File: src/rtl/pwm_edge_buffer.sv
// Period-boundary double buffer for one PWM channel's rise/fall edge times.
// New edge pairs are committed only on the last count of the period, so every period is glitch-free.
module pwm_edge_buffer #(
  parameter int WIDTH = 13
) (
  input  logic             CLK,
  input  logic             RST,
  input  logic [WIDTH-1:0] CYCLE,
  input  logic [WIDTH-1:0] TIME_CNT,
  input  logic [WIDTH-1:0] RISE_IN,
  input  logic [WIDTH-1:0] FALL_IN,
  output logic [WIDTH-1:0] RISE_OUT,
  output logic [WIDTH-1:0] FALL_OUT
);

  logic [WIDTH-1:0] cycle_last;
  logic             load;
  logic [WIDTH-1:0] rise_d, rise_q;
  logic [WIDTH-1:0] fall_d, fall_q;

  // Wraps modulo 2^WIDTH, so CYCLE == 0 matches an all-ones count.
  assign cycle_last = CYCLE - WIDTH'(1);
  assign load       = (TIME_CNT == cycle_last);

  always_comb begin
    rise_d = rise_q;
    fall_d = fall_q;
    if (load) begin
      rise_d = RISE_IN;
      fall_d = FALL_IN;
    end
  end

  always_ff @(posedge CLK) begin
    if (RST) begin
      rise_q <= '0;
      fall_q <= '0;
    end else begin
      rise_q <= rise_d;
      fall_q <= fall_d;
    end
  end

  assign RISE_OUT = rise_q;
  assign FALL_OUT = fall_q;

endmodule

File: config.mk
export PLATFORM = asap7
export DESIGN_NAME = pwm_edge_buffer
export DESIGN_NICKNAME = d
export VERILOG_FILES = /design/src/rtl/pwm_edge_buffer.sv
export SDC_FILE = /design/constraint.sdc
export NUM_CORES = 1
export LEC_CHECK = 0
export BUFFER_PORTS_ARGS = -buffer_cell BUFx2_ASAP7_75t_R
export CAP_MARGIN = 25
export CELL_PAD_IN_SITES_DETAIL_PLACEMENT = 1
export CELL_PAD_IN_SITES_GLOBAL_PLACEMENT = 1
export CORE_AREA = 1 1 11.1 11.3
export CORNER = WC
export DETAILED_ROUTE_END_ITERATION = 12
export DIE_AREA = 0 0 12.1 12.3
export GPL_TIMING_DRIVEN = 1
export PLACE_DENSITY_LB_ADDON = 0.12
export SLEW_MARGIN = 20
export SYNTH_ARGS = -nofsm -noshare
export SYNTH_HDL_FRONTEND = slang
export SYNTH_SLANG_ARGS = --single-unit
File: constraint.sdc
# times in ps, capacitances in fF
create_clock -name CLK -period 380 [get_ports CLK]
set_clock_uncertainty 15 [all_clocks]
set_input_delay 0 -clock CLK [delete_from_list [all_inputs] [get_ports CLK]]
set_output_delay 0 -clock CLK [all_outputs]
set_load 2 [all_outputs]
==> out/metrics.yaml, run 1 <==
run_status:
  status: "finished, final reports clean"
floorplan:
  die_h_microns: 12.3
  fp.dieW_microns: 12.1
  start_util_pct: 24.7
  rows: 37
  placeableCoreArea_sq_um: 100
  die_area_sq_um: 149
  ios: 80
routing:
  drc_errors: 0
  drt_iter0_markers: 33
  via_per_inst: 5.42
  antenna_left: 0
  vias: 2270
  firstDrtPassIters: 3
  wl_per_cell_microns: 1.56
  wirelength_microns: 653
finish:
  drive_gt1_share_pct: 59.7
  fill_cells: 682
  utilization_pct: 37.3
  n_antenna_cell: 0
  stdcell_count: 419
  num-nets-final: 401
  multiInputGateArea_sq_um: 14.0
  syn2layout_area_growth_pct: 51.1
  layout.area.seq_sq_um: 7.58
sta:
  slew_viol_final: 0
  fin_crit_ps: 373
  setup_violations: 0
  hold_viol: 0
  fmax_mhz: 2680
  slew_headroom_pct: 30.4
  rsz0062_at_grt: "true"
  worst_pin_slew_ps: 223
  period_share_pct: 98.2
worst_setup_path:
  slowest_stage: "OR4x2"
  worst-endpoint-arrival_ps: 411
  end_kind: "flip-flop"
  critPathLaunchType: "input pin"
  reg2regPathDepth: 2
  cp_common_cell: "BUFx2"
  worstPathRequired_ps: 418
  critPathMaxFanout: 14
  slowest_delay_ps: 90
  worstPathCellList: "BUFx2 > OR4x2 > BUFx2 > AO211x2 > OA21x2 > OA211x2 > NAND3x2 > BUFx6f > AO21x2"
  crit_type: "in -> reg"
pwr:
  power_leakage_uw: 0.506
  switchingPower_uw: 33.7
  seqPwrFrac_pct: 50.3
  netSwitchingFraction_pct: 26.7
  ir_drop_uv: 903
  power.share.combinational_pct: 30.2
  p_per_area_nw_per_um2: 3370
  clockPowerShare_pct: 19.4
  p_total_uw: 126
  p_int_uw: 91.8
cts:
  cts_max_path_buffers: 2
  numCtsBuffers: 3
  cts_tree: "built"
  htreeDepth: 1
  clk_pin_slew_ps: 67
  cts_sinks: 26
  cts_root_buf: "BUFx2"
  clk_latency_ps: 72
place:
  portBuffers: 79
  dpl.hpwl_microns: 496
  dp_cells: 363
  gp_routability_congestion: 0.516
global_route:
  grt_start_max_net_pins: 27
  grt.total_usage_pct: 5.39
  grt_first_pass_wirelength_mm: 1.07
  grt_overflow: 0
  grt_pass1_vias: 2537
logic_synthesis:
  netlist.area_leader.share_pct: 30.6
  synth_nets: 257
  ys_types: 30
  synth_top_area_cell: "DFFHQNx1"
  ys_ff_latch: 26
  synth_cells: 203
  avgSynthCellArea_sq_um: 0.122
  synth_area_leaders: "DFFHQNx1, AND5x1, NOR2x1"
  synth_seq_area_share_pct: 30.6
  synth_warnings: 1
  syn_area_sq_um: 24.8
worst_hold_path:
  hold_depth: 5
  hold_path.class: "in -> reg"
run:
  max_cap_violations: 0
[cells in the final DEF (no fill, tap or decap), types with 2 or more instances in the layout]
| master | n |
|---|---|
| OA211x2 | 4 |
| AND3x1 | 3 |
| XNOR2x2 | 9 |
| XOR2x2 | 4 |
| OR3x1 | 7 |
| OR4x1 | 2 |
| OA21x2 | 2 |
| OR4x2 | 2 |
| AO21x1 | 6 |
| NOR2x1 | 27 |
| AO21x2 | 20 |
| NAND2x1 | 2 |
| BUFx3 | 3 |
| INVx1 | 33 |
| BUFx2 | 148 |
| BUFx6f | 8 |
| DFFHQNx1 | 26 |
| AND5x1 | 26 |
| OAI21x1 | 3 |
[sequential cells by signal, summed over array words and instances (netlist names)]
name	cells
FALL_OUT	13
RISE_OUT	13
[synthesized netlist by cell type (all sizes together)]
cell type / instances
AOI21: 1
OR3: 7
XOR2: 4
NAND2: 2
OA21: 2
OA211: 4
AO211: 1
AND4: 2
INV: 34
NOR2: 27
DFFHQN: 26
OA22: 1
AND5: 26
AO21: 26
AND3: 3
BUF: 17
AND2: 1
XNOR2: 10
NAND3: 2
OR4: 4
OAI21: 3
[path summary, 6_finish.rpt]
check	startpoint	slack (ps)	end
max reg2reg	FALL_OUT[8]$_SDFFE_PP0P_	191	FALL_OUT[8]$_SDFFE_PP0P_
min	FALL_IN[12]	9	FALL_OUT[12]$_SDFFE_PP0P_
min reg2reg	RISE_OUT[6]$_SDFFE_PP0P_	94	RISE_OUT[6]$_SDFFE_PP0P_
max	CYCLE[1]	7	FALL_OUT[0]$_SDFFE_PP0P_
[stage by stage]
step                      setup slack [ps]  hold WS [ps]  setup TNS (ps)  instance area [sq um]
after floorplan                      -52.9          21.4           -1167                   24.8
after global placement               -85.3          48.1           -2184                   33.3
after detailed placement             -86.6          48.1           -2214                   33.3
after CTS                             4.55          6.88               0                   37.4
after global routing                 0.576          4.71               0                   37.4
final                                 6.74          9.34               0                   37.4
[layout make-up]
type                    count  area share (%)
flip-flops and latches     26            20.2
inverters                  34            4.01
multi-input cells         126            37.3
repair buffers            156            32.0
well taps                  74            5.76
clock buffers               3           0.584
[repair_timing]
action,4_1_cts,5_1_grt
setup endpoints to repair,21,21
gates resized for setup,1,0
pin swaps,0,3
setup buffers,0,1
hold endpoints to repair,26,0
hold buffers,52,0
[power groups by stage]
stage / clock network (uW) / logic [uW] / registers [uW]
2_1_floorplan: 0 / 18.6 / 66.2
3_3_place_gp: 0 / 31.2 / 66.2
3_5_place_dp: 0 / 31.3 / 66.2
4_1_cts: 25.1 / 38.2 / 63.5
5_1_grt: 26.9 / 40.2 / 63.5
6_report: 24.5 / 38.1 / 63.4
[cells by family (layout without fill, tap and decap cells)]
kind of cell,count (synthesis),count (layout),share of synthesized area (%)
buf+inv,51,193,13.1
compound gates,38,38,16.5
simple gates,74,74,30.8
xor+xnor,14,14,9.12
flops,26,26,30.6
[layer usage]
metal | routed length, microns | GRT usage (%)
M2 | 263 | 10.7
M3 | 302 | 11.1
M4 | 50 | 1.99
M5 | 37 | 2.49
M6 | 0 | 0
M7 | 0 | 0
[critical path: cells and delay by family]
kind	cells	cell delay (ps)
and+or+nand+nor	2	124
buffers and inverters	3	110
AOI/OAI and AO/OA	4	174
Note: power is estimated with default switching activity, not from simulation.
==> run 2: changes to the inputs <==
==> constraint.sdc (replaced) <==
# times in ps, capacitances in fF
create_clock -name CLK -period 380 [get_ports CLK]
set_clock_uncertainty 15 [all_clocks]
set_input_delay 19 -clock CLK [delete_from_list [all_inputs] [get_ports CLK]]
set_output_delay 19 -clock CLK [all_outputs]
set_load 2 [all_outputs]
==> run 2 against run 1 <==
The flow now finishes with violations (setup timing); total power shrank 1.0%; cell count is 4.8% lower; utilization is 0.84 points lower; non-clock buffer count shrank 20; setup slack got worse by 16 ps.
==> out/metrics.yaml, run 2 (synthesized netlist as in run 1, its figures left out) <==
finish:
  final_common_cell: "BUFx2"
  n_antenna_cell: 0  # unchanged
  final_cell_mix: "BUFx2, INVx1, NOR2x1, DFFHQNx1, AND5x1"
  drive_gt1_share_pct: 57.2  # -2.5 points
  stdcell_count: 399  # -4.8%
  num-nets-final: 381  # -5.0%
  syn2layout_area_growth_pct: 47.6
routing:
  drt_iter0_markers: 52  # +58%
  antenna_left: 0  # unchanged
  wl_per_cell_microns: 1.62  # +4.2%
  wirelength_microns: 648  # -0.77%
  drc_errors: 0  # unchanged
  via_per_inst: 5.58  # +3.0%
  vias: 2227  # -1.9%
  firstDrtPassIters: 3  # unchanged
worst_hold_path:
  worstHoldStart: "RISE_IN[12]"
  worstHoldEndpoint: "RISE_OUT[12]$_SDFFE_PP0P_"
  hold_depth: 4  # -1
  hold_path.class: "in -> reg"
run:
  max_cap_violations: 0  # unchanged
floorplan:
  start_util_pct: 24.7  # unchanged
  rows: 37  # unchanged
  ios: 80  # unchanged
  fp.dieW_microns: 12.1  # unchanged
  die_area_sq_um: 149  # unchanged
  placeableCoreArea_sq_um: 100  # unchanged
  die_h_microns: 12.3  # unchanged
worst_setup_path:
  worst-endpoint-arrival_ps: 430  # +19 ps
  worstPathRequired_ps: 420  # +2 ps
  end_kind: "flip-flop"
  reg2regPathDepth: 2  # unchanged
  crit_type: "in -> reg"
  critPathLaunchType: "input pin"
  reg2reg_to: "FALL_OUT[2]$_SDFFE_PP0P_"
  r2r_start: "FALL_OUT[2]$_SDFFE_PP0P_"
  critPathMaxFanout: 8  # -6
  r2r_slack_ps: 192  # about the same
cts:
  clk_latency_ps: 74  # +2 ps
  htreeDepth: 1  # unchanged
  clk_pin_slew_ps: 66  # about the same
  numCtsBuffers: 3  # unchanged
  cts_tree: "built"
  cts_root_buf: "BUFx2"
  cts_max_path_buffers: 2  # unchanged
  cts_sinks: 26  # unchanged
pwr:
  ir_drop_uv: 1100  # +22%
  power_leakage_uw: 0.506  # +0.11%
  p_per_area_nw_per_um2: 3410  # +1.3%
sta:
  setup_violations: 26  # +26
  rsz0062_at_grt: "true"
  fmax_mhz: 2570  # -4.2%
  fin_ws_ps: -9.72  # -16.5 ps
  fin_crit_ps: 390  # +16.5 ps
  hold_viol: 0  # unchanged
  worst_pin_slew_ps: 158  # -65.1 ps
  fin_tns_setup_ps: -213  # -213 ps
  period_share_pct: 103  # +4.3 points
  slew_viol_final: 0  # unchanged
  slew_headroom_pct: 50.7  # +20 points
global_route:
  grt_first_pass_wirelength_mm: 1.04  # -3.4%
  grt_start_max_net_pins: 27  # unchanged
  grt_pass1_vias: 2332  # -8.1%
  grt.total_usage_pct: 5.27  # -0.11 points
  grt_overflow: 0  # unchanged
place:
  gp_routability_congestion: 0.509  # -1.3%
  dpl.hpwl_microns: 495  # -0.20%
  dp_cells: 364  # +0.28%
  place_ws_ps: -105  # -18.4 ps
  portBuffers: 79  # unchanged
run_status:
  violations: "setup timing"
  status: "complete, but fails checks"
==> run 2: how the worst max path moves through the flow <==
stage	startpoint	endpoint	slack, ps	cells after the start
after floorplan	CYCLE[2]	FALL_OUT[0]$_SDFFE_PP0P_	-72	9
after global placement	CYCLE[2]	RISE_OUT[0]$_SDFFE_PP0P_	-104	8
after detailed placement	CYCLE[2]	RISE_OUT[0]$_SDFFE_PP0P_	-105	9
after CTS	CYCLE[2]	FALL_OUT[8]$_SDFFE_PP0P_	-9	8
after global routing	CYCLE[0]	RISE_OUT[6]$_SDFFE_PP0P_	-15	8
final	CYCLE[0]	FALL_OUT[8]$_SDFFE_PP0P_	-10	8
==> run 2: metal layers <==
layer  routed length (microns)  share of wire [%]  up-vias  global-route usage (%)
M7                           0                  0        -                       0
M6                           0                  0        0                       0
M5                          33                5.1        0                    2.21
M4                          43                6.6       37                    1.86
M3                         288                 44      104                    10.2
M2                         283                 44     1141                    11.5
M1                           -                  -      945                       -
==> run 2: what timing repair did <==
item / 4_1_cts / 5_1_grt
hold endpoints to repair: 26 / 4
setup endpoints to repair: 26 / 26
gates resized for setup: 12 / 7
hold buffers: 26 / 4
gates cloned: 0 / 1
pin swaps: 1 / 7
setup buffers: 0 / 1
==> run 2: critical path, cell delays in order <==
cell and delay [ps]:
BUFx12f 19, OR4x2 89, OR3x1 60, OA211x2 58, OA211x2 64, NAND3x2 47
BUFx6f 40, AO21x2 30
==> run 2: power breakdown <==
group / internal (uW) / leakage, uW / total [uW] / switching, uW
Sequential: 63.4 / 0.0650 / 63.5 / 0.0184
Combinational: 20.9 / 0.439 / 36.4 / 15.0
Clock: 6.44 / 0.00283 / 24.9 / 18.5
Total: 90.7 / 0.506 / 125 / 33.5
==> run 2: metrics by stage <==
step	power [uW]	cell area, sq um	utilization, %	hold slack, ps
6_report	125	36.6	36.5	1.42
5_1_grt	129	36.6	36.5	0.0200
4_1_cts	124	35.9	35.7	0.226
3_5_place_dp	97.4	33.4	33.2	67.3
3_3_place_gp	97.4	33.4	33.2	67.1
2_1_floorplan	84.8	24.8	-	40.4
==> run 2: area by class of cell <==
class | count | area (sq um)
clock buffers | 3 | 0.219
fillers | 670 | 63.7
inverters | 34 | 1.50
multi-input cells | 126 | 14.0
flip-flops and latches | 26 | 7.58
well taps | 74 | 2.16
repair buffers | 136 | 11.2
==> run 3: changes to the inputs <==
CORE_AREA = 1 1 9.8 10   (was 1 1 11.1 11.3)
DIE_AREA = 0 0 10.8 11   (was 0 0 12.1 12.3)
==> run 3 against run 2 <==
The flow still finishes with violations (setup timing); cell area increased by 1.0%; combinational power increased by 4%; sequential cell count unchanged; total power increased by 2.5%; worst hold slack improved by 3.0 ps; critical path depth unchanged; wire length decreased by 3.2%; clock power increased by 6%; setup slack improved by 9.6 ps; via count increased by 2.1%; critical path type unchanged; largest power group unchanged.
==> out/metrics.yaml, run 3 (synthesized netlist as in run 1, its figures left out) <==
cts:
  cts_root_buf: "BUFx2"
  numCtsBuffers: 3  # unchanged
  htreeDepth: 1  # unchanged
  cts_tree: "built"
  cts_sinks: 26  # unchanged
  clk_latency_ps: 75  # about the same
  clk_pin_slew_ps: 67  # about the same
  cts_max_path_buffers: 2  # unchanged
routing:
  via_per_inst: 5.65  # +1.3%
  firstDrtPassIters: 4  # +1
  drc_errors: 0  # unchanged
  wl_per_cell_microns: 1.56  # -4.0%
  wirelength_microns: 627  # -3.2%
  drt_iter0_markers: 24  # -54%
  vias: 2273  # +2.1%
  antenna_left: 0  # unchanged
sta:
  setup_violations: 1  # -96%
  hold_viol: 0  # unchanged
  fin_ws_ps: -0.152  # +9.57 ps
  fmax_mhz: 2630  # +2.5%
  rsz0062_at_grt: "true"
  period_share_pct: 100  # -2.5 points
  worst_pin_slew_ps: 223  # +65.7 ps
  slew_viol_final: 0  # unchanged
  fin_crit_ps: 380  # -9.57 ps
  slew_headroom_pct: 30.2  # -21 points
pwr:
  ir_drop_uv: 857  # -22%
  switchingPower_uw: 34.5  # +2.9%
  clockPowerShare_pct: 20.6  # +0.6 points
  netSwitchingFraction_pct: 27.0  # +0.094 points
  p_int_uw: 92.9  # +2.4%
  power.share.combinational_pct: 29.7  # +0.5 points
  p_per_area_nw_per_um2: 3460  # +1.5%
  seqPwrFrac_pct: 49.6  # -1.3 points
  power_leakage_uw: 0.509  # +0.47%
place:
  gp_routability_congestion: 0.517  # +1.5%
  dpl.hpwl_microns: 473  # -4.4%
  portBuffers: 79  # unchanged
  place_area_sq_um: 33.1  # -0.70%
  dp_cells: 355  # -2.5%
worst_setup_path:
  critPathMaxFanout: 14  # +6
  r2r_start: "FALL_OUT[3]$_SDFFE_PP0P_"
  reg2regPathDepth: 2  # unchanged
  r2r_slack_ps: 192  # about the same
  reg2reg_to: "FALL_OUT[3]$_SDFFE_PP0P_"
  worstPathRequired_ps: 421  # about the same
  critPathLaunchType: "input pin"
  worst-endpoint-arrival_ps: 421  # -9 ps
  crit_path_end: "FALL_OUT[0]$_SDFFE_PP0P_"
  crit_path_start: "CYCLE[1]"
  crit_type: "in -> reg"
  end_kind: "flip-flop"
global_route:
  grt_overflow: 0  # unchanged
  grtUsagem4_pct: 2.63  # +0.77 points
  grt_busiest_layer: "M3"
  grt_pass1_vias: 2440  # +4.6%
  grt_use_m3_pct: 14.0  # +3.8 points
  grt_first_pass_wirelength_mm: 1.04  # +0.39%
  grt.total_usage_pct: 6.63  # +1.4 points
  use_m2_pct: 12.7  # +1.2 points
  grt_start_max_net_pins: 27  # unchanged
worst_hold_path:
  hold_path.class: "in -> reg"
finish:
  design_area_sq_um: 37.0  # +1.0%
  n_antenna_cell: 0  # unchanged
  num-nets-final: 391  # +2.6%
  syn2layout_area_growth_pct: 49.2
  stdcell_count: 402  # +0.75%
  final_cell_mix: "BUFx2, INVx1, NOR2x1, DFFHQNx1, AND5x1"
  drive_gt1_share_pct: 58.6  # +1.4 points
  fill_cells: 601  # -10%
  utilization_pct: 47.4  # +11 points
  final_common_cell: "BUFx2"
run:
  max_cap_violations: 0  # unchanged
floorplan:
  die_area_sq_um: 119  # -20%
  placeableCoreArea_sq_um: 77.9  # -22%
  start_util_pct: 31.8  # +7.1 points
  fp.dieW_microns: 10.8  # -11%
  ios: 80  # unchanged
  rows: 33  # -11%
  die_h_microns: 11  # -11%
run_status:
  violations: "setup timing"
  status: "complete, but fails checks"
-- run 3: changes by cell type in the layout (fill, tap and decap cells not counted) --
| cell | previous run | this run |
|---|---|---|
| BUFx12f | 2 | 1 |
| AND3x1 | 3 | 2 |
| BUFx4f | 0 | 2 |
| BUFx2 | 122 | 133 |
| BUFx6f | 11 | 10 |
| BUFx3 | 4 | 3 |
| OR4x2 | 2 | 1 |
| INVx3 | 0 | 1 |
| OR4x1 | 2 | 3 |
| AND3x2 | 0 | 1 |
-- run 3: worst max-delay path, stage by stage --
cell and delay, ps:
BUFx12f 19, OR4x1 85, OR4x1 72, OA22x2 44, OA211x2 74, NAND3x2 33
BUFx6f 38, AO21x2 33
-- run 3: per-layer routing --
layer,wire length [microns],vias to the layer above
M2,216,1147
M7,0,-
M6,0,0
M3,317,121
M5,30,0
M4,62,38
M1,-,967
-- run 3: power groups by stage --
stage	combinational [uW]	clock, uW	sequential, uW
2_1_floorplan	18.6	0	66.2
3_3_place_gp	31.2	0	66.2
3_5_place_dp	31.3	0	66.2
4_1_cts	36.5	27.3	63.5
5_1_grt	40.0	29.0	63.6
6_report	38.0	26.4	63.5
-- run 3: how the worst min path moves through the flow --
stage           startpoint  slack, ps  depth (start not counted)                        end
5_1_grt         FALL_IN[6]       0.04                          4   FALL_OUT[6]$_SDFFE_PP0P_
3_5_place_dp    RISE_IN[4]         68                          3   RISE_OUT[4]$_SDFFE_PP0P_
6_report        FALL_IN[6]          4                          4   FALL_OUT[6]$_SDFFE_PP0P_
3_3_place_gp    RISE_IN[4]         68                          3   RISE_OUT[4]$_SDFFE_PP0P_
2_1_floorplan  FALL_IN[12]         40                          2  FALL_OUT[12]$_SDFFE_PP0P_
4_1_cts         FALL_IN[1]       0.03                          4   FALL_OUT[1]$_SDFFE_PP0P_
-- run 3: stage by stage --
stage	total power (uW)	TNS (ps)	worst slack (ps)	hold WS [ps]
floorplan	84.8	-1661	-71.9	40.4
global placement	97.4	-2537	-99.1	67.8
detailed placement	97.5	-2561	-102	68.2
CTS	127	-0.0703	-0.0703	0.0276
global route	133	-98.2	-5.53	0.0361
finish	128	-0.152	-0.152	4.40
-- run 3: area by class of cell --
cell class / count / area [sq um] / area share [%]
Clock inverter: 1 / 0.0729 / 0.197
Multi-Input combinational cell: 126 / 14.0 / 37.8
Inverter: 34 / 1.50 / 4.06
Timing Repair Buffer: 146 / 11.7 / 31.6
Clock buffer: 3 / 0.219 / 0.591
Tap cell: 66 / 1.92 / 5.21
Sequential cell: 26 / 7.58 / 20.5
-- run 3: what timing repair did --
item                                    in CTS  in global routing
hold buffers                                35                  8
pin swaps                                    4                  0
gates resized for setup                     10                  5
endpoints found under the setup margin      26                 26
hold endpoints to repair                    26                  8
setup buffers                                0                  0
